This run uses the IHP SG13G2 PDK with a modified .lib file. The gates' delay, capacitance and power values were changed, so the results differ from those of the original IHP SG13G2. The other PDK files (.lef, .gds, wire RC) are unchanged.

**config.mk**
```make
export PLATFORM = ihp-sg13g2
export DESIGN_NAME = conv3x3_frame_sequencer
export DESIGN_NICKNAME = d
export VERILOG_FILES = /design/src/rtl/conv3x3_frame_sequencer.sv
export SDC_FILE = /design/constraint.sdc
export NUM_CORES = 1
export LEC_CHECK = 0
export ABC_CLOCK_PERIOD_IN_PS = 2000
export BUFFER_PORTS_ARGS = -buffer_cell sg13g2_buf_2
export CAP_MARGIN = 25
export CORE_MARGIN = 22
export CORE_UTILIZATION = 53
export DETAILED_ROUTE_END_ITERATION = 8
export GPL_ROUTABILITY_DRIVEN = 0
export LIB_FILES = /design/modified/sg13g2_stdcell_typ_1p20V_25C.lib
export PLACE_DENSITY_LB_ADDON = 0.3
export SYNTH_ARGS = -nofsm -noshare
export SYNTH_HDL_FRONTEND = slang
export SYNTH_SLANG_ARGS = --single-unit
```
**constraint.sdc**
```tcl
create_clock -name clk -period 2 [get_ports clk]
set_input_delay 0.1 -clock clk [delete_from_list [all_inputs] [get_ports clk]]
set_output_delay 0.1 -clock clk [all_outputs]
set_load 0.02 [all_outputs]
```
**src/rtl/conv3x3_frame_sequencer.sv**
```systemverilog
// Streams one WIDTH x WIDTH frame from an FWFT FIFO into a conv3x3 engine as a zero-padded
// (WIDTH+2)^2 raster, then waits for WIDTH*WIDTH engine results. Option: CONV_SEQ_STALL_CNT_EN.
module conv3x3_frame_sequencer #(
  parameter int unsigned DATA_WIDTH = 32,
  parameter int unsigned WIDTH      = 7,
  parameter int unsigned CNT_W      = 16
) (
  input  logic                  clk,
  input  logic                  rst,
  input  logic                  start,
  input  logic                  fifo_empty,
  input  logic [DATA_WIDTH-1:0] fifo_data,
  output logic                  fifo_rd,
  output logic [DATA_WIDTH-1:0] pix_data,
  output logic                  pix_valid,
  input  logic                  eng_valid,
  output logic                  busy,
  output logic                  frame_done,
  output logic [CNT_W-1:0]      out_count
`ifdef CONV_SEQ_STALL_CNT_EN
  ,
  output logic [CNT_W-1:0]      stall_count
`endif
);

  localparam int unsigned     PosW    = $clog2(WIDTH + 2);
  localparam logic [PosW-1:0] LastPos = PosW'(WIDTH + 1);
  localparam logic [PosW-1:0] LastInt = PosW'(WIDTH);
  localparam logic [CNT_W-1:0] Total  = CNT_W'(WIDTH * WIDTH);

  typedef enum logic [1:0] {StIdle, StPadRow, StRow, StDrain} state_e;

  state_e          state_q;
  logic [PosW-1:0] row_q;
  logic [PosW-1:0] col_q;

  logic interior;
  logic at_pad;
  logic row_end;
  logic done_now;
  logic start_ok;

  // In StRow the row is always interior, so only the column decides padding.
  assign interior = (col_q != '0) && (col_q != LastPos);
  assign fifo_rd  = (state_q == StRow) && interior && !fifo_empty;
  assign at_pad   = (state_q == StPadRow) || ((state_q == StRow) && !interior);
  assign row_end  = (col_q == LastPos);
  assign busy     = (state_q != StIdle);
  assign done_now = (out_count == Total) || (eng_valid && (out_count == Total - 1'b1));
  // A start coinciding with the completion pulse belongs to the finished frame and is dropped.
  assign start_ok = (state_q == StIdle) && start && !frame_done;

  always_ff @(posedge clk or posedge rst) begin
    if (rst) begin
      state_q    <= StIdle;
      row_q      <= '0;
      col_q      <= '0;
      pix_data   <= '0;
      pix_valid  <= 1'b0;
      frame_done <= 1'b0;
      out_count  <= '0;
    end else begin
      frame_done <= 1'b0;
      pix_valid  <= 1'b0;
      if (busy && eng_valid && (out_count != Total)) begin
        out_count <= out_count + 1'b1;
      end
      case (state_q)
        StIdle: begin
          if (start_ok) begin
            out_count <= '0;
            row_q     <= '0;
            col_q     <= '0;
            state_q   <= StPadRow;
          end
        end
        StPadRow, StRow: begin
          if (at_pad || fifo_rd) begin
            pix_valid <= 1'b1;
            pix_data  <= at_pad ? '0 : fifo_data;
            if (row_end) begin
              col_q <= '0;
              row_q <= row_q + 1'b1;
              if ((state_q == StPadRow) && (row_q == '0)) begin
                state_q <= StRow;
              end else if ((state_q == StRow) && (row_q == LastInt)) begin
                state_q <= StPadRow;
              end else if (state_q == StPadRow) begin
                row_q   <= '0;
                state_q <= StDrain;
              end
            end else begin
              col_q <= col_q + 1'b1;
            end
          end
        end
        StDrain: begin
          if (done_now) begin
            frame_done <= 1'b1;
            state_q    <= StIdle;
          end
        end
        default: state_q <= StIdle;
      endcase
    end
  end

`ifdef CONV_SEQ_STALL_CNT_EN
  logic [CNT_W-1:0] stall_q;

  always_ff @(posedge clk or posedge rst) begin
    if (rst) begin
      stall_q <= '0;
    end else if (start_ok) begin
      stall_q <= '0;
    end else if ((state_q == StRow) && interior && fifo_empty && (stall_q != '1)) begin
      stall_q <= stall_q + 1'b1;
    end
  end

  assign stall_count = stall_q;
`endif

endmodule
```
**ihp-sg13g2_excerpts/config.mk**
```make
# Excerpt of ihp-sg13g2/config.mk
# The design's config.mk overrides what is set with ?=.
export DONT_USE_CELLS += \
sg13g2_lgcp_1 \
sg13g2_sighold \
sg13g2_slgcp_1 \
sg13g2_dfrbp_2
export IO_PLACER_V ?= Metal2
export IO_PLACER_H ?= Metal3
export CORE_MARGIN ?= 17.5
export PLACE_DENSITY ?= 0.65
export MIN_ROUTING_LAYER    ?= Metal2
export MAX_ROUTING_LAYER    ?= Metal5
```
**ihp-sg13g2_excerpts/tech.lef**
```lef
# Excerpt of ihp-sg13g2/lef/sg13g2_tech.lef
LAYER Metal2
  TYPE ROUTING ;
  DIRECTION VERTICAL ;
  PITCH 0.48 ;
  WIDTH 0.20 ;
END Metal2
LAYER Metal3
  TYPE ROUTING ;
  DIRECTION HORIZONTAL ;
  PITCH 0.42 ;
  WIDTH 0.20 ;
END Metal3
LAYER Metal4
  TYPE ROUTING ;
  DIRECTION VERTICAL ;
  PITCH 0.48 ;
  WIDTH 0.20 ;
END Metal4
LAYER Metal5
  TYPE ROUTING ;
  DIRECTION HORIZONTAL ;
  PITCH 0.42 ;
  WIDTH 0.20 ;
END Metal5
# Excerpt of ihp-sg13g2/lef/sg13g2_stdcell.lef
SITE CoreSite
  CLASS CORE ;
  SIZE 0.48 BY 3.78 ;
END CoreSite
```
**ihp-sg13g2_excerpts/setRC.tcl**
```tcl
# Excerpt of ihp-sg13g2/setRC.tcl
# Resistance in kohm and capacitance in pF, per um of wire. Final timing uses extracted values instead.
set_layer_rc -layer Metal2 -resistance 2.53519E-03 -capacitance 1.69121E-04
set_layer_rc -layer Metal3 -resistance 1.54329E-03 -capacitance 1.82832E-04
set_layer_rc -layer Metal4 -resistance 6.31424E-04 -capacitance 1.66454E-04
set_layer_rc -layer Metal5 -resistance 6.84051E-04 -capacitance 8.57431E-05
set_wire_rc -signal -resistance 2.07259E-03 -capacitance 1.73072E-04
set_wire_rc -clock -resistance 2.48603E-03 -capacitance 1.44812E-04
```
**ihp-sg13g2_excerpts/modified/cells.lib**
```liberty
/* Modified .lib (not the original IHP SG13G2 values) */
/* An excerpt, not the whole library; the values are the modified ones that the flow read. It holds,
   for a selection of cell families, the type with the most instances after synthesis (run 1). Some
   cells of the worst setup path after synthesis (run 1) are included. Delay tables are given for
   some arcs of that path, cut to the rows and columns near its slews and loads. The other tables
   are samples, cut to their first index points. Everything else is left out. */
/* /design/modified/sg13g2_stdcell_typ_1p20V_25C.lib (modified) */
library (sg13g2_stdcell_typ_1p20V_25C) {
  delay_model : table_lookup;
  capacitive_load_unit (1,pf);
  leakage_power_unit : "1pW";
  time_unit : "1ns";
  voltage_unit : "1V";
  nom_voltage : 1.2;
  power_lut_template (POWER_7x7ds1) {
    variable_1 : input_transition_time;
    variable_2 : total_output_net_capacitance;
  }
  lu_table_template (TIMING_DELAY_7x7ds1) {
    variable_1 : input_net_transition;
    variable_2 : total_output_net_capacitance;
  }
  power_lut_template (passive_POWER_7x1ds1) {
    variable_1 : input_transition_time;
  }
  cell (sg13g2_a21oi_1) {
    area : 9.072;
    cell_leakage_power : 200.335;
    pin (Y) {
      direction : "output";
      function : "!((A1*A2)+B1)";
    }
    pin (A1) {
      direction : "input";
      capacitance : 0.00280295;
      rise_capacitance : 0.00277691;
      fall_capacitance : 0.00282899;
    }
    pin (A2) {
      direction : "input";
      capacitance : 0.00283603;
      rise_capacitance : 0.00287911;
      fall_capacitance : 0.00279294;
    }
    pin (B1) {
      direction : "input";
      capacitance : 0.00267681;
      rise_capacitance : 0.00274238;
      fall_capacitance : 0.00261124;
    }
  }
  cell (sg13g2_a21oi_2) {
    area : 14.5152;
    pin (Y) {
      direction : "output";
      function : "!((A1*A2)+B1)";
      timing () {
        related_pin : "A2";
        timing_sense : negative_unate;
        timing_type : combinational;
        cell_rise (TIMING_DELAY_7x7ds1) {
          index_1 ("0.0186, 0.0966");
          index_2 ("0.001, 0.0468");
          values ( \
            "0.0917917, 0.334301", \
            "0.141387, 0.393941" \
          );
        }
      }
    }
    pin (A1) {
      direction : "input";
      capacitance : 0.00540613;
      rise_capacitance : 0.00535504;
      fall_capacitance : 0.0054572;
    }
    pin (A2) {
      direction : "input";
      capacitance : 0.00565466;
      rise_capacitance : 0.00573936;
      fall_capacitance : 0.00556996;
    }
    pin (B1) {
      direction : "input";
      capacitance : 0.0052453;
      rise_capacitance : 0.00537693;
      fall_capacitance : 0.00511366;
    }
  }
  cell (sg13g2_and2_1) {
    area : 9.072;
    cell_leakage_power : 159.628;
    pin (X) {
      direction : "output";
      function : "(A*B)";
      timing () {
        related_pin : "A";
        timing_sense : positive_unate;
        timing_type : combinational;
        cell_rise (TIMING_DELAY_7x7ds1) {
          index_1 ("0.0186, 0.0966");
          index_2 ("0.001, 0.0234");
          values ( \
            "0.0643086, 0.13103", \
            "0.0955326, 0.163198" \
          );
        }
      }
    }
    pin (A) {
      direction : "input";
      capacitance : 0.00241543;
      rise_capacitance : 0.00241715;
      fall_capacitance : 0.0024137;
    }
    pin (B) {
      direction : "input";
      capacitance : 0.00240931;
      rise_capacitance : 0.00246002;
      fall_capacitance : 0.0023586;
    }
  }
  cell (sg13g2_buf_4) {
    area : 14.5152;
    pin (X) {
      direction : "output";
      function : "A";
      timing () {
        related_pin : "A";
        timing_sense : positive_unate;
        timing_type : combinational;
        cell_fall (TIMING_DELAY_7x7ds1) {
          index_1 ("0.0186, 0.0966, 0.174");
          index_2 ("0.001, 0.0936, 0.156");
          values ( \
            "0.0624446, 0.126646, 0.162059", \
            "0.0998451, 0.165055, 0.200625", \
            "0.124525, 0.191821, 0.227359" \
          );
        }
      }
    }
    pin (A) {
      direction : "input";
      capacitance : 0.00370215;
      rise_capacitance : 0.0038592;
      fall_capacitance : 0.00354511;
    }
  }
  cell (sg13g2_buf_8) {
    area : 23.5872;
    cell_leakage_power : 1122.16;
    pin (X) {
      direction : "output";
      function : "A";
    }
    pin (A) {
      direction : "input";
      capacitance : 0.00856578;
      rise_capacitance : 0.00870885;
      fall_capacitance : 0.00842272;
    }
  }
  cell (sg13g2_dfrbpq_1) {
    area : 48.9888;
    cell_leakage_power : 755.564;
    pin (Q) {
      direction : "output";
      function : "IQ";
      timing () {
        related_pin : "CLK";
        timing_sense : non_unate;
        timing_type : rising_edge;
        cell_rise (TIMING_DELAY_7x7ds1) {
          index_1 ("0.0186, 0.0966, 0.174");
          index_2 ("0.0234, 0.039");
          values ( \
            "0.416525, 0.497959", \
            "0.48824, 0.569892", \
            "0.53627, 0.617901" \
          );
        }
      }
    }
    pin (CLK) {
      direction : "input";
      capacitance : 0.00227114;
      rise_capacitance : 0.00243487;
      fall_capacitance : 0.00208012;
      internal_power () {
        rise_power (passive_POWER_7x1ds1) {
          index_1 ("0.0186, 0.0966, 0.174");
          values ( \
            "0.0124829, 0.0120464, 0.0120762" \
          );
        }
      }
    }
    pin (D) {
      direction : "input";
      capacitance : 0.00116409;
      rise_capacitance : 0.00115581;
      fall_capacitance : 0.00117237;
    }
    pin (RESET_B) {
      direction : "input";
      capacitance : 0.00417106;
      rise_capacitance : 0.0041792;
      fall_capacitance : 0.00416427;
    }
    ff (IQ,IQN) {
      clear : "RESET_B'";
      clocked_on : "CLK";
      next_state : "D";
    }
  }
  cell (sg13g2_inv_1) {
    area : 5.4432;
    cell_leakage_power : 56.7029;
    pin (Y) {
      direction : "output";
      function : "!(A)";
      timing () {
        related_pin : "A";
        timing_sense : negative_unate;
        timing_type : combinational;
        cell_rise (TIMING_DELAY_7x7ds1) {
          index_1 ("0.0186, 0.0966, 0.174");
          index_2 ("0.001, 0.0234, 0.039");
          values ( \
            "0.0220042, 0.0908397, 0.137107", \
            "0.0426217, 0.136296, 0.184406", \
            "0.0529215, 0.172302, 0.226024" \
          );
        }
      }
    }
    pin (A) {
      direction : "input";
      capacitance : 0.00318287;
      rise_capacitance : 0.00324031;
      fall_capacitance : 0.00312544;
    }
  }
  cell (sg13g2_mux2_1) {
    area : 18.144;
    cell_leakage_power : 394.142;
    pin (X) {
      direction : "output";
      function : "(!S*A0)+(S*A1)";
      timing () {
        related_pin : "A0";
        timing_sense : positive_unate;
        timing_type : combinational;
        cell_rise (TIMING_DELAY_7x7ds1) {
          index_1 ("0.0186, 0.0966");
          index_2 ("0.001, 0.0234, 0.039");
          values ( \
            "0.0785401, 0.148746, 0.192875", \
            "0.113845, 0.184382, 0.228606" \
          );
        }
      }
    }
    pin (A0) {
      direction : "input";
      capacitance : 0.00228005;
      rise_capacitance : 0.00231487;
      fall_capacitance : 0.00224523;
    }
    pin (A1) {
      direction : "input";
      capacitance : 0.00236538;
      rise_capacitance : 0.00240006;
      fall_capacitance : 0.0023307;
    }
    pin (S) {
      direction : "input";
      capacitance : 0.00414125;
      rise_capacitance : 0.0041792;
      fall_capacitance : 0.0041033;
    }
  }
  cell (sg13g2_nand2_1) {
    area : 7.2576;
    cell_leakage_power : 81.2456;
    pin (Y) {
      direction : "output";
      function : "!(A*B)";
      internal_power () {
        related_pin : "B";
        rise_power (POWER_7x7ds1) {
          index_1 ("0.0186, 0.0966");
          index_2 ("0.001, 0.0234, 0.039");
          values ( \
            "0.00184142, 0.0019807, 0.0019574", \
            "0.00169741, 0.0018522, 0.0018571" \
          );
        }
      }
    }
    pin (A) {
      direction : "input";
      capacitance : 0.00314566;
      rise_capacitance : 0.00319113;
      fall_capacitance : 0.0031002;
    }
    pin (B) {
      direction : "input";
      capacitance : 0.00324615;
      rise_capacitance : 0.00337467;
      fall_capacitance : 0.00311762;
    }
  }
  cell (sg13g2_nand4_1) {
    area : 10.8864;
    pin (Y) {
      direction : "output";
      function : "!(A*B*C*D)";
      timing () {
        related_pin : "C";
        timing_sense : negative_unate;
        timing_type : combinational;
        cell_fall (TIMING_DELAY_7x7ds1) {
          index_1 ("0.0966, 0.174, 0.3294, 0.6408");
          index_2 ("0.001, 0.0234");
          values ( \
            "0.122663, 0.335909", \
            "0.143633, 0.366409", \
            "0.174607, 0.421189", \
            "0.216267, 0.514578" \
          );
        }
      }
    }
    pin (A) {
      direction : "input";
      capacitance : 0.00312942;
      rise_capacitance : 0.00316369;
      fall_capacitance : 0.00309514;
    }
    pin (B) {
      direction : "input";
      capacitance : 0.00328127;
      rise_capacitance : 0.00338661;
      fall_capacitance : 0.00317592;
    }
    pin (C) {
      direction : "input";
      capacitance : 0.00330169;
      rise_capacitance : 0.00342088;
      fall_capacitance : 0.00318249;
    }
    pin (D) {
      direction : "input";
      capacitance : 0.00326928;
      rise_capacitance : 0.00340218;
      fall_capacitance : 0.00313639;
    }
  }
  cell (sg13g2_nor2_1) {
    area : 7.2576;
    cell_leakage_power : 75.4604;
    pin (Y) {
      direction : "output";
      function : "!(A+B)";
      timing () {
        related_pin : "A";
        timing_sense : negative_unate;
        timing_type : combinational;
        cell_rise (TIMING_DELAY_7x7ds1) {
          index_1 ("0.0186, 0.0966");
          index_2 ("0.001, 0.0234, 0.039");
          values ( \
            "0.0478206, 0.197125, 0.299473", \
            "0.0747961, 0.232606, 0.335298" \
          );
        }
      }
    }
    pin (A) {
      direction : "input";
      capacitance : 0.00349678;
      rise_capacitance : 0.00346401;
      fall_capacitance : 0.00352956;
    }
    pin (B) {
      direction : "input";
      capacitance : 0.00335692;
      rise_capacitance : 0.00344169;
      fall_capacitance : 0.00327214;
    }
  }
  cell (sg13g2_o21ai_1) {
    area : 9.072;
    cell_leakage_power : 205.157;
    pin (Y) {
      direction : "output";
      function : "!((A1+A2)*B1)";
      timing () {
        related_pin : "A1";
        timing_sense : negative_unate;
        timing_type : combinational;
        cell_rise (TIMING_DELAY_7x7ds1) {
          index_1 ("0.0186, 0.0966, 0.174");
          index_2 ("0.001, 0.0234");
          values ( \
            "0.0695152, 0.232572", \
            "0.0991622, 0.266273", \
            "0.118439, 0.295116" \
          );
        }
      }
      internal_power () {
        related_pin : "B1";
        rise_power (POWER_7x7ds1) {
          index_1 ("0.0186, 0.0966, 0.174");
          index_2 ("0.001, 0.0234, 0.039");
          values ( \
            "0.00207137, 0.00269951, 0.00269018", \
            "0.00188378, 0.00241082, 0.00245849", \
            "0.00206514, 0.0022339, 0.00240067" \
          );
        }
      }
    }
    pin (A1) {
      direction : "input";
      capacitance : 0.00320297;
      rise_capacitance : 0.00329097;
      fall_capacitance : 0.00311497;
    }
    pin (A2) {
      direction : "input";
      capacitance : 0.00317357;
      rise_capacitance : 0.00335116;
      fall_capacitance : 0.00299598;
    }
    pin (B1) {
      direction : "input";
      capacitance : 0.00304915;
      rise_capacitance : 0.00313464;
      fall_capacitance : 0.00296366;
    }
  }
  cell (sg13g2_or3_1) {
    area : 12.7008;
    cell_leakage_power : 114.608;
    pin (X) {
      direction : "output";
      function : "(A+B+C)";
      timing () {
        related_pin : "B";
        timing_sense : positive_unate;
        timing_type : combinational;
        cell_fall (TIMING_DELAY_7x7ds1) {
          index_1 ("0.0186, 0.0966");
          index_2 ("0.001, 0.0234, 0.039");
          values ( \
            "0.147323, 0.233558, 0.277073", \
            "0.179713, 0.266256, 0.31024" \
          );
        }
      }
    }
    pin (A) {
      direction : "input";
      capacitance : 0.00217915;
      rise_capacitance : 0.00218804;
      fall_capacitance : 0.00217027;
    }
    pin (B) {
      direction : "input";
      capacitance : 0.00212321;
      rise_capacitance : 0.00215408;
      fall_capacitance : 0.00209234;
    }
    pin (C) {
      direction : "input";
      capacitance : 0.00201859;
      rise_capacitance : 0.00209949;
      fall_capacitance : 0.0019377;
    }
  }
  cell (sg13g2_xnor2_1) {
    area : 14.5152;
    cell_leakage_power : 157.761;
    pin (Y) {
      direction : "output";
      function : "!(A^B)";
      timing () {
        related_pin : "A";
        timing_sense : non_unate;
        timing_type : combinational;
        cell_rise (TIMING_DELAY_7x7ds1) {
          index_1 ("0.0186, 0.0966");
          index_2 ("0.001, 0.0234, 0.039");
          values ( \
            "0.0718029, 0.246068, 0.364778", \
            "0.108158, 0.28853, 0.40772" \
          );
        }
      }
    }
    pin (A) {
      direction : "input";
      capacitance : 0.00646506;
      rise_capacitance : 0.00650323;
      fall_capacitance : 0.00642689;
    }
    pin (B) {
      direction : "input";
      capacitance : 0.00585156;
      rise_capacitance : 0.00587605;
      fall_capacitance : 0.00582706;
    }
  }
}
```
# results with the modified .lib
## The excerpt's cells in the synthesized netlist (run 1)

Instances and area:

| cell type | count | area of all instances (µm²) |
|---|---|---|
| dfrbpq_1 | 60 | 2939.3 |
| o21ai_1 | 55 | 499.0 |
| inv_1 | 44 | 239.5 |
| nand2_1 | 40 | 290.3 |
| nor2_1 | 19 | 137.9 |
| xnor2_1 | 10 | 145.2 |
| a21oi_1 | 9 | 81.6 |
| buf_8 | 7 | 165.1 |
| or3_1 | 5 | 63.5 |
| nand4_1 | 5 | 54.4 |
| a21oi_2 | 4 | 58.1 |
| and2_1 | 4 | 36.3 |
| buf_4 | 3 | 43.5 |
| mux2_1 | 2 | 36.3 |
| other types (16) | 52 | 549.6 |
| total | 319 | 5339.6 |

## Cell delays on the worst setup path before layout (run 1)

No wires, ideal clock.

- Path kind: reg-to-reg
- Clock arrival at the launching flip-flop: 0.0000 ns

Arcs:

| cell type | arc | transitions | input transition (ns) | fanout | load (pF) | cell delay (ns) | arrival at the output (ns) |
|---|---|---|---|---|---|---|---|
| dfrbpq_1 | CLK -> Q | rise -> rise | 0.0000 | 5 | 0.0331 | 0.4502 | 0.4502 |
| nand4_1 | C -> Y | rise -> fall | 0.2672 | 1 | 0.0036 | 0.1892 | 0.6394 |
| buf_4 | A -> X | fall -> fall | 0.1374 | 8 | 0.0252 | 0.1302 | 0.7696 |
| or4_1 | B -> X | fall -> fall | 0.0381 | 1 | 0.0036 | 0.2275 | 0.9971 |
| buf_4 | A -> X | fall -> fall | 0.0518 | 9 | 0.0258 | 0.0957 | 1.0928 |
| or3_1 | B -> X | fall -> fall | 0.0354 | 1 | 0.0056 | 0.1719 | 1.2647 |
| a21oi_2 | A2 -> Y | fall -> rise | 0.0507 | 1 | 0.0012 | 0.1130 | 1.3777 |

- Arrival time: 1.3777 ns
- Required time: 1.7437 ns
- Slack: 0.3660 ns

# results with the modified .lib
==> impl_results.md, run 1 <==
* Post-Synthesis Cells at 319
* Number of global-route vias before repair at between 2000 and 3000
* Clock transition at path regs at roughly 0.030 ns
* Post-cts sizing count at 0
* Synthesized area per cell at 16.7 sq um
* Die Wd at between 100 and 150 um
* Largest family of logic cells by synthesized area: simple AND/OR/NAND/NOR gates
* Via count of the routed design at around 2800
* Pins Over Slew Limit at 0
* Final Cell Area at between 7000 and 8000 sq um
* Share of cells above drive strength 1 at 24.2%
* Post-cts hold buffer count at 32
* Register share of total power at a little over half
* Outcome: complete, but fails checks
* Area delta synth->final at 32.6%
* Post-Syn Area at roughly 5300 sq um
* Metal2 Routed Length at between 6000 and 7000 um
* Sw Share at 25.6%
* Synth unique cells at 30
* Metal4 WL at 525 um
* Failing checks: max-fanout violations
* Total track usage at 8.15%
* Min-delay worst type: input pin to flop
* Simple-gate share of the synthesized area at a little under a fifth
* TAP cells at 0
* Setup crit start kind: flop
* Clk Latency, worst-skew pair at ~0.33 ns
* Net Sw Power at 1.28 mW
* Max-cap violations at 0
* RSZ-0062 raised after global routing: false
* VDD IR max at slightly below 0.007 V
* Compound-Gate Fraction of Synth Area at between 10% and 20%
* Number of clock sinks at 60
* Lkg Pwr at approximately 320 nW
* Power density cells at slightly above 700 nW/um^2
* Max Clk Rate at 571 MHz
* Worst-Margin Slew at 0.396 ns
* H-tree Lvls at 4
* Critical-path maximum fanout at 8
* XOR/XNOR share of the synthesized area at 2.72%
* Endpoint type of the worst setup path: flop
* IO Port Bufs at 88
* Hold violation count in the final report at 0
* Combinational power share at between 20% and 30%
* Final Power at between 5 and 6 mW
* Largest cells by area after synthesis: dfrbpq_1 (55%), o21ai_1 (9.3%), nand2_1 (5.4%)
* Pins over their fanout limit at 1
* Synth Flop Type: dfrbpq_1
* Gr ovfl total at 0
* Drt total wl at 12400 um
* Final #Nets at 514
* Synth top area share at around 55%
* Via density at a little under 6
* Initial Util at between 50 and 60%
* Final worst path period share at between 80% and 90%
* Critical path type: flop to flop
* Worst Skew at 0.00426 ns
* First-pass GRT wire length at approximately 19000 um
* Drt drc at 0
* First drt pass iteration count at 4
* Fillers at 444
* Die height at about 140 um
* Initial antenna violation count at 0
* Post-CTS Setup Bufs at 0
* Post-synthesis sequential area ratio at roughly 55%
* Floorplan core area at ~10000 sq um
* Worst EP required at ~2.1 ns
* Final Setup Violations at 0
* Post-synthesis mux area share at less than 1%
* Die ar. at approximately 21000 sq um
* Antenna cells at 0
* Wire per inst at between 20 and 30 um
* Slew margin rel. at a little over four fifths
* CTS tree: done
* HPWL after detailed placement at 8730 um
* Pin count of the biggest net entering global routing at 17
* I/O Pins at between 80 and 90
* Number of synthesized register bits at 60
* Root buffer cell: buf_4
* Synth area leader: dfrbpq_1
* Internal power at ~3.7 mW
* Most frequent cell after synthesis: dfrbpq_1
* Max clock buf depth at 2
* Synth Net Count at between 300 and 400
* Num CTS Buffers at 17
* Final setup TNS at 0 ns
* Post-route ant nets at 0
* Metal3 Wirelength at 5100 um
* Core Rows at 26
* Clk pwr share at a little over a fifth
* Worst Path Arrival at 1.85 ns
* Most instantiated cells after synthesis: dfrbpq_1 (60), o21ai_1 (55), inv_1 (44)
* Tmin final at ~1.8 ns
* Area after DPL at 6140 sq um
* Yosys warns at 1
* DR iter-0 viols at ~220
power by group through the flow:
stage | registers (mW) | logic [mW] | clock network (mW)
floorplan | 2.80 | 0.732 | 0
global placement | 2.64 | 1.24 | 0
detailed placement | 2.65 | 1.27 | 0
CTS | 2.63 | 1.32 | 1.05
global route | 2.67 | 1.45 | 1.11
finish | 2.64 | 1.33 | 1.04
through the flow:
step / hold slack (ns) / util, % / cells / setup slack [ns]
after floorplan: 0.234 / - / 319 / 0.366
after global placement: 0.301 / 62.5 / 426 / 0.329
after detailed placement: 0.308 / 62.5 / 426 / 0.272
after CTS: 0.108 / 72.2 / 479 / 0.269
after global routing: 0.139 / 72.2 / 479 / 0.0892
final: 0.128 / 72.2 / 479 / 0.249
registers in the layout, summed over array words and instances (netlist names):
| register | cells |
|---|---|
| pix_data | 32 |
| out_count | 16 |
| col_q | 4 |
| row_q | 4 |
| state_q | 2 |
| frame_done | 1 |
| pix_valid | 1 |
critical path, stage by stage, from the launching register on:
cell	delay [ns]
dfrbpq_1	0.42
or3_1	0.27
a21oi_1	0.22
or2_1	0.16
buf_1	0.16
buf_1	0.20
o21ai_1	0.09
logic make-up after synthesis:
group,count (synthesis)
and+or+nand+nor,114
buffers and inverters,59
muxes,2
xor gates and xnor gates,10
AOI/OAI and AO/OA,74
DFF,60
area by class of cell:
cell class                 instances  area, sq um  share of cell area [%]
clock buffer                      21          421                    5.95
inverter                          44          240                    3.38
sequential                        60         2940                    41.5
timing repair buffer             154         1570                    22.2
multi-input combinational        200         1910                    27.0
metal layers:
| metal | vias to the layer above | track usage (%) | share of wire [%] |
|---|---|---|---|
| Metal2 | 1292 | 22.5 | 54 |
| Metal4 | 2 | 0 | 4.2 |
| Metal5 | - | 0 | 0.049 |
| Metal1 | 1428 | - | - |
| Metal3 | 73 | 11.5 | 41 |
final timing paths:
kind | start | to | slack, ns | depth (start not counted)
min in group asynchronous | rst | pix_data[4] | 0.22 | 2
hold / removal | eng_valid | frame_done | 0.13 | 3
max in group asynchronous | rst | pix_data[13] | 1.26 | 4
setup / recovery | col_q[0] | pix_data[10] | 0.25 | 6
setup reg to reg | col_q[0] | pix_data[10] | 0.25 | 6
hold reg to reg | pix_data[25] | pix_data[25] | 0.50 | 2
placed cells by master, fill, tap and decap left out, types with 2 or more instances in the layout:
master         count
buf_2             90
dfrbpq_1          60
o21ai_1           55
inv_1             44
nand2_1           40
buf_1             36
dlygate4sd3_1     32
nor2_1            19
buf_8             16
xnor2_1           10
a21oi_1            9
nor4_1             9
nand3_1            7
nor3_1             6
nand2b_1           5
nor2b_1            5
nand4_1            5
or3_1              5
a22oi_1            5
and2_1             4
a21oi_2            4
nor3_2             2
or4_1              2
mux2_1             2
Power figures use the tool's default switching activity.
==> run 2, diff against run 1 <==
- BUFFER_PORTS_ARGS: -buffer_cell sg13g2_buf_2 -> -buffer_cell sg13g2_buf_4
- CELL_PAD_IN_SITES_DETAIL_PLACEMENT: default -> 0
- CELL_PAD_IN_SITES_GLOBAL_PLACEMENT: default -> 1
- CORE_UTILIZATION: 53 -> 41
# results with the modified .lib
==> run 2 against run 1 <==
Effect of this change: the run still ends with max-fanout violations unresolved; non-clock buffer count decreased by 1; combinational power increased by 13%; clock-buffer cell count unchanged; setup slack got worse by 0.018 ns; maximum frequency decreased by 1.0%; global-route usage decreased by 1.6 points; clock skew decreased by 0.0023 ns; final area increased by 7.2%; register-to-register slack got worse by 0.02 ns; sequential power about the same; worst hold slack got worse by 0.0032 ns; cell count decreased by 0.21%; largest cell class unchanged.
==> impl_results.md, run 2 (synthesis gave the netlist of run 1 again) <==
* Outcome: complete, but fails checks
* Failing checks: max-fanout violations
* Worst Path Arrival at 1.87 ns (+0.02 ns)
* Num CTS Buffers at 17 (unchanged)
* Combinational power share at 28.8% (+2.3 points)
* Die height at 158 um (+9.5%)
* TAP cells at 0 (unchanged)
* Tmin final at 1.77 ns (+0.0179 ns)
* Sw Share at 24.3% (-1.2 points)
* Core Rows at 30 (+15%)
* Worst Skew at 0.00196 ns (-0.00230 ns)
* RSZ-0062 raised after global routing: false
* Pins over their fanout limit at 1 (unchanged)
* Reg2reg start: col_q[0]
* Leading cell type in the layout, fill and taps excluded: buf_4
* First-pass GRT wire length at 17700 um (-6.4%)
* Gr ovfl total at 0 (unchanged)
* IO Port Bufs at 88 (unchanged)
* Max-cap violations at 0 (unchanged)
* Via count of the routed design at 2615 (-6.4%)
* Area delta synth->final at 42.1%
* Clk pwr share at 20.1% (-0.7 points)
* Post-route ant nets at 0 (unchanged)
* Lkg Pwr at 556 nW (+74%)
* Drt drc at 0 (unchanged)
* Worst reg2reg endpoint: pix_data[5]
* Reg-to-reg setup timing slack at 0.23 ns (-0.02 ns)
* Commonest cells after routing, fill and taps aside: buf_4 (89), dfrbpq_1 (60), o21ai_1 (55), inv_1 (44), nand2_1 (40)
* Largest regs: pix_data (32), out_count (16)
* Post-cts sizing count at 0 (unchanged)
* Number of clock sinks at 60 (unchanged)
* H-tree Lvls at 4 (unchanged)
* Endpoint type of the worst setup path: flop
* Die ar. at 25000 sq um (+20%)
* Metal4 WL at 86 um (-84%)
* R2R cell count at 6 (unchanged)
* Pin count of the biggest net entering global routing at 17 (unchanged)
* Initial Util at 41.4% (-13 points)
* Metal2 Routed Length at 6040 um (-10%)
* Internal power at 3.93 mW (+5.5%)
* Floorplan core area at 12900 sq um (+31%)
* Multi-input logic area at 1910 sq um (unchanged)
* Final Setup Violations at 0 (unchanged)
* Final #Nets at 513 (-0.19%)
* Worst Setup SP: col_q[0]
* Wire per inst at 24.1 um (-6.6%)
* Antenna cells at 0 (unchanged)
* Initial antenna violation count at 0 (unchanged)
* First drt pass iteration count at 4 (unchanged)
* Max clock buf depth at 2 (unchanged)
* Non-filler cells, final at 478 (-0.21%)
* Final Cell Area at 7590 sq um (+7.2%)
* Final Util at 58.8% (-13 points)
* Biggest register: pix_data
* Top Metal Used: Metal5
* Final Power at 5.19 mW (+3.8%)
* Register share of total power at 51.1% (-1.6 points)
* Pins Over Slew Limit at 0 (unchanged)
* Setup ws final at 0.231 ns (-0.0179 ns)
* Hold path cells at 3 (unchanged)
* Power density cells at 685 nW/um^2 (-3.2%)
* Hold violation count in the final report at 0 (unchanged)
* Min-delay worst type: input pin to flop
* Net Sw Power at 1.26 mW (-1.2%)
* Final hold slack at 0.125 ns (-0.00324 ns)
* Final worst path period share at 88.4% (+0.89 points)
* VDD IR max at 0.0109 V (+61%)
* CTS tree: done
* Number of global-route vias before repair at 2698 (-3.1%)
* Placed cells at 425 (-0.23%)
* HPWL after detailed placement at 8730 um (about the same)
* I/O Pins at 89 (unchanged)
* Max reg flops at 32 (unchanged)
* Clock transition at path regs at 0.03 ns (about the same)
* Share of cells above drive strength 1 at 24.9% (+0.68 points)
* Final setup TNS at 0 ns (unchanged)
* Setup crit start kind: flop
* Critical path type: flop to flop
* Die Wd at 158 um (+9.5%)
* Clk Latency, worst-skew pair at 0.33 ns (about the same)
* Max Clk Rate at 565 MHz (-1.0%)
* Metal3 Wirelength at 5380 um (+5.6%)
* Root buffer cell: buf_4
* Total track usage at 6.52% (-1.6 points)
* CP endpoint: pix_data[5]
* Slew margin rel. at 85.7% (+1.5 points)
* Worst slack, placed at 0.266 ns (-0.00661 ns)
* Worst EP required at 2.10 ns (about the same)
* Sequential cell area at 2940 sq um (unchanged)
* DR iter-0 viols at 150 (-33%)
* Critical-path maximum fanout at 8 (unchanged)
* Fillers at 679 (+53%)
* Via density at 5.47 (-6.2%)
* Area after DPL at 6640 sq um (+8.2%)
* Worst-Margin Slew at 0.358 ns (-0.0382 ns)
* Drt total wl at 11500 um (-6.8%)
run 2: changes by cell type in the layout (fill, tap and decap cells not counted):
cell / change
buf_8: +2
buf_4: +88
buf_1: -4
buf_2: -87
run 2: layout make-up:
cell class	instances	area share [%]
Clock buffer	21	5.55
Inverter	44	3.16
Multi-Input combinational cell	200	25.2
Sequential cell	60	38.7
Timing Repair Buffer	153	27.4
run 2: worst min-delay path by stage:
stage	from	endpoint	slack (ns)
after floorplan	fifo_data[0]	pix_data[0]	0.23
after global placement	fifo_data[4]	pix_data[4]	0.30
after detailed placement	fifo_data[30]	pix_data[30]	0.30
after CTS	eng_valid	frame_done	0.11
after global routing	eng_valid	frame_done	0.12
final	eng_valid	frame_done	0.12
run 2: layer usage:
layer / GRT usage [%] / vias to the layer above
Metal3: 10.3 / 20
Metal4: 0 / 3
Metal2: 16.5 / 1165
Metal1: - / 1427
Metal5: 0 / -
run 2: repair_timing:
| item | CTS | global route |
|---|---|---|
| hold buffers | 32 | 0 |
| setup buffers | 0 | 0 |
| endpoints found under the hold margin | 32 | 0 |
run 2: critical path: stages, from the launching register on:
cell and delay (ns):
dfrbpq_1 0.43, or3_1 0.28, a21oi_1 0.23, or2_1 0.19
buf_2 0.14, buf_1 0.17, o21ai_1 0.09
run 2: power groups by stage:
stage | Sequential, mW | Combinational [mW] | Clock (mW)
global placement | 2.66 | 1.45 | 0
detailed placement | 2.67 | 1.46 | 0
floorplan | 2.80 | 0.732 | 0
global route | 2.69 | 1.64 | 1.11
finish | 2.65 | 1.50 | 1.04
CTS | 2.65 | 1.51 | 1.06
==> run 3, diff against run 2 <==
- ABC_AREA: default -> 1
- CORE_UTILIZATION: 41 -> 40
# results with the modified .lib
==> run 3 against run 2 <==
Effect of this change: the flow finishes with violations (max-fanout violations, negative setup slack); via count is 1.3% lower; global-route usage is 0.056 points higher; core utilization is 4.3 points higher; first-iteration DRC count is 32% lower; clock power is 9% higher; synthesized cell count is 0.94% higher; sequential cell count stayed put; register-to-register slack worse by 0.27 ns; largest cell class unchanged; highest routed layer is now Metal4; worst hold slack better by 0.022 ns; maximum frequency is 13% lower; largest power group unchanged; setup slack worse by 0.27 ns; final area is 1.6% higher.
==> impl_results.md, run 3 <==
* Outcome: complete, but fails checks
* Failing checks: max-fanout violations, negative setup slack
* Reg-to-reg setup timing slack at -0.04 ns (-0.27 ns)
* Power density cells at 594 nW/um^2 (-13%)
* Post-Synthesis Cells at 322 (+0.94%)
* Compound-Gate Fraction of Synth Area at 10.2% (-3.0 points)
* Max-cap violations at 0 (unchanged)
* Number of global-route vias before repair at 2693 (-0.19%)
* Final #Nets at 543 (+5.8%)
* Reg2reg start: out_count[0]
* Max Clk Rate at 491 MHz (-13%)
* Largest family of logic cells by synthesized area: simple AND/OR/NAND/NOR gates
* Synth area leader: dfrbpq_1
* Endpoint type of the worst setup path: flop
* Worst hold start: fifo_empty
* Non-filler cells, final at 518 (+8.4%)
* Synthesized area per cell at 15.5 sq um (-7.7%)
* Final worst path period share at 102% (+13 points)
* Post-Syn Area at 4980 sq um (-6.8%)
* Post-synthesis sequential area ratio at 59.1% (+4.0 points)
* R2R cell count at 14 (+8)
* Core Rows at 29 (-3.3%)
* Die ar. at 24200 sq um (-3.3%)
* Gr ovfl total at 0 (unchanged)
* CTS tree: done
* Worst slack, placed at -0.0333 ns (-0.299 ns)
* Wire per inst at 21.5 um (-11%)
* Worst Path Arrival at 2.14 ns (+0.27 ns)
* Number of synthesized register bits at 60 (unchanged)
* Clock transition at path regs at 0.03 ns (about the same)
* Commonest cells after routing, fill and taps aside: buf_4 (92), inv_1 (66), buf_1 (60), nand2_1 (45), o21ai_1 (45)
* Lkg Pwr at 483 nW (-13%)
* Clk Latency, worst-skew pair at 0.33 ns (about the same)
* Worst reg2reg endpoint: out_count[15]
* First-pass GRT wire length at 17400 um (-1.7%)
* Worst Skew at 0.00742 ns (+0.00545 ns)
* Most frequent cell after synthesis: inv_1
* Largest cells by area after synthesis: dfrbpq_1 (59%), o21ai_1 (8.2%), inv_1 (7.3%)
* Antenna cells at 0 (unchanged)
* Floorplan core area at 12200 sq um (-5.4%)
* Num CTS Buffers at 17 (unchanged)
* Setup ws final at -0.0359 ns (-0.267 ns)
* Number of clock sinks at 60 (unchanged)
* Drt total wl at 11100 um (-3.4%)
* Simple-gate share of the synthesized area at 22.1% (+3.0 points)
* Largest regs: pix_data (32), out_count (16)
* Drt drc at 0 (unchanged)
* RSZ-0062 raised after global routing: true
* Total track usage at 6.58% (+0.056 points)
* Yosys warns at 1 (unchanged)
* Synth top area share at 59.1% (+4.0 points)
* VDD IR max at 0.00545 V (-50%)
* Min-delay worst type: input pin to flop
* I/O Pins at 89 (unchanged)
* Initial Util at 40.8% (-0.64 points)
* Worst EP required at 2.11 ns (about the same)
* Critical path type: flop to flop
* Share of cells above drive strength 1 at 30.1% (+5.2 points)
* Worst path max stage delay at 0.37 ns (-0.06 ns)
* Die Wd at 156 um (-1.6%)
* Post-route ant nets at 0 (unchanged)
* Critical-path maximum fanout at 5 (-3)
* Initial antenna violation count at 0 (unchanged)
* Root buffer cell: buf_4
* Setup crit start kind: flop
* Slowest-stage cell, CP: dfrbpq_2
* Final hold slack at 0.147 ns (+0.0215 ns)
* Final Setup Violations at 2 (+2)
* Placed cells at 449 (+5.6%)
* HPWL after detailed placement at 8490 um (-2.7%)
* Leading cell type in the layout, fill and taps excluded: buf_4
* Tmin final at 2.04 ns (+0.267 ns)
* DR iter-0 viols at 102 (-32%)
* TAP cells at 0 (unchanged)
* First drt pass iteration count at 4 (unchanged)
* Worst Hold End: pix_data[20]
* Synth Flop Type: dfrbpq_1
* Pins Over Slew Limit at 0 (unchanged)
* Max clock buf depth at 2 (unchanged)
* Slew margin rel. at 89.3% (+3.5 points)
* Via density at 4.98 (-8.9%)
* IO Port Bufs at 88 (unchanged)
* Pin count of the biggest net entering global routing at 17 (unchanged)
* XOR/XNOR share of the synthesized area at 0% (-2.7 points)
* Synth Net Count at 359 (+0.84%)
* Post-synthesis mux area share at 0% (-0.68 points)
* Most instantiated cells after synthesis: inv_1 (67), dfrbpq_1 (60), nand2_1 (46)
* Die height at 156 um (-1.6%)
* Via count of the routed design at 2581 (-1.3%)
* Synth unique cells at 21 (-30%)
* Area delta synth->final at 54.9%
* CP Cell Sequence: inv_4 -> nor2_2 -> nand2_2 -> nor2_2 -> nand2_2 -> nand4_1 -> nor3_2 -> nand3_1 -> nor3_2 -> nand3_1 -> nor3_2 -> nand2_2 -> nand2b_2 -> nor2b_2
* H-tree Lvls at 4 (unchanged)
* Hold path cells at 4 (+1)
* Max reg flops at 32 (unchanged)
* Biggest register: pix_data
* Hold violation count in the final report at 0 (unchanged)
* Worst-Margin Slew at 0.269 ns (-0.0885 ns)
* Pins over their fanout limit at 1 (unchanged)
* Final Power at 4.57 mW (-12%)
## run 3: changes by cell type after synthesis, moves of 5 or more
cell	before	now
inv_1	44	67
nor2_1	19	39
o21ai_1	55	45
xnor2_1	10	0
nor3_1	6	15
nor4_1	9	0
buf_8	7	0
buf_1	1	7
nand2_1	40	46
nand2b_1	5	0
or3_1	5	0
## run 3: cell type report
class | instances | area (sq um)
inverter | 68 | 377
clock buffer | 31 | 494
fill | 640 | 4500
sequential | 60 | 2970
timing repair buffer | 172 | 2200
multi-input combinational | 187 | 1660
## run 3: kinds of logic (layout without fill, tap and decap cells)
| kind of cell | Yosys count | after routing |
|---|---|---|
| compound gates | 55 | 55 |
| flops | 60 | 60 |
| simple gates | 132 | 132 |
| buf+inv | 75 | 271 |
## run 3: stage by stage
| step | utilization (%) | cell area, sq um | setup TNS [ns] |
|---|---|---|---|
| after floorplan | - | 5000 | -0.450 |
| after global placement | 54.0 | 6590 | 0 |
| after detailed placement | 54.0 | 6590 | -0.0333 |
| after CTS | 62.3 | 7610 | -0.0349 |
| after global routing | 63.1 | 7700 | -0.360 |
| final | 63.1 | 7700 | -0.0685 |
## run 3: critical path: cells and delay by family, from the launching register on
kind,cells,cell delay (ns)
buffers and inverters,1,0.05
flip-flops,1,0.37
AND/OR/NAND/NOR,13,1.39
## run 3: routing by layer
metal,vias up,global-route usage [%],wire [um]
Metal5,-,0,0
Metal2,1131,16.6,6160
Metal4,0,0,52
Metal1,1430,-,-
Metal3,20,10.5,4930
## run 3: worst max path at each step
stage,depth (start not counted),to,start
5_1_grt,13,out_count[15],out_count[3]
3_5_place_dp,14,out_count[15],out_count[0]
3_3_place_gp,14,out_count[15],out_count[0]
2_1_floorplan,13,out_count[15],out_count[14]
4_1_cts,11,out_count[15],out_count[1]
6_report,14,out_count[15],out_count[0]
## run 3: report_power, final
part	switching (mW)	total, mW	internal [mW]
Combinational	0.658	1.16	0.507
Sequential	0.0796	2.28	2.20
Clock	0.330	1.13	0.795
Total	1.07	4.57	3.51
## run 3: what timing repair did
action,4_1_cts,5_1_grt
gates cloned,0,0
pin swaps,0,2
gates resized for setup,1,13
hold endpoints to repair,32,0
setup buffers,0,6
setup endpoints to repair,1,11
hold buffers,32,0
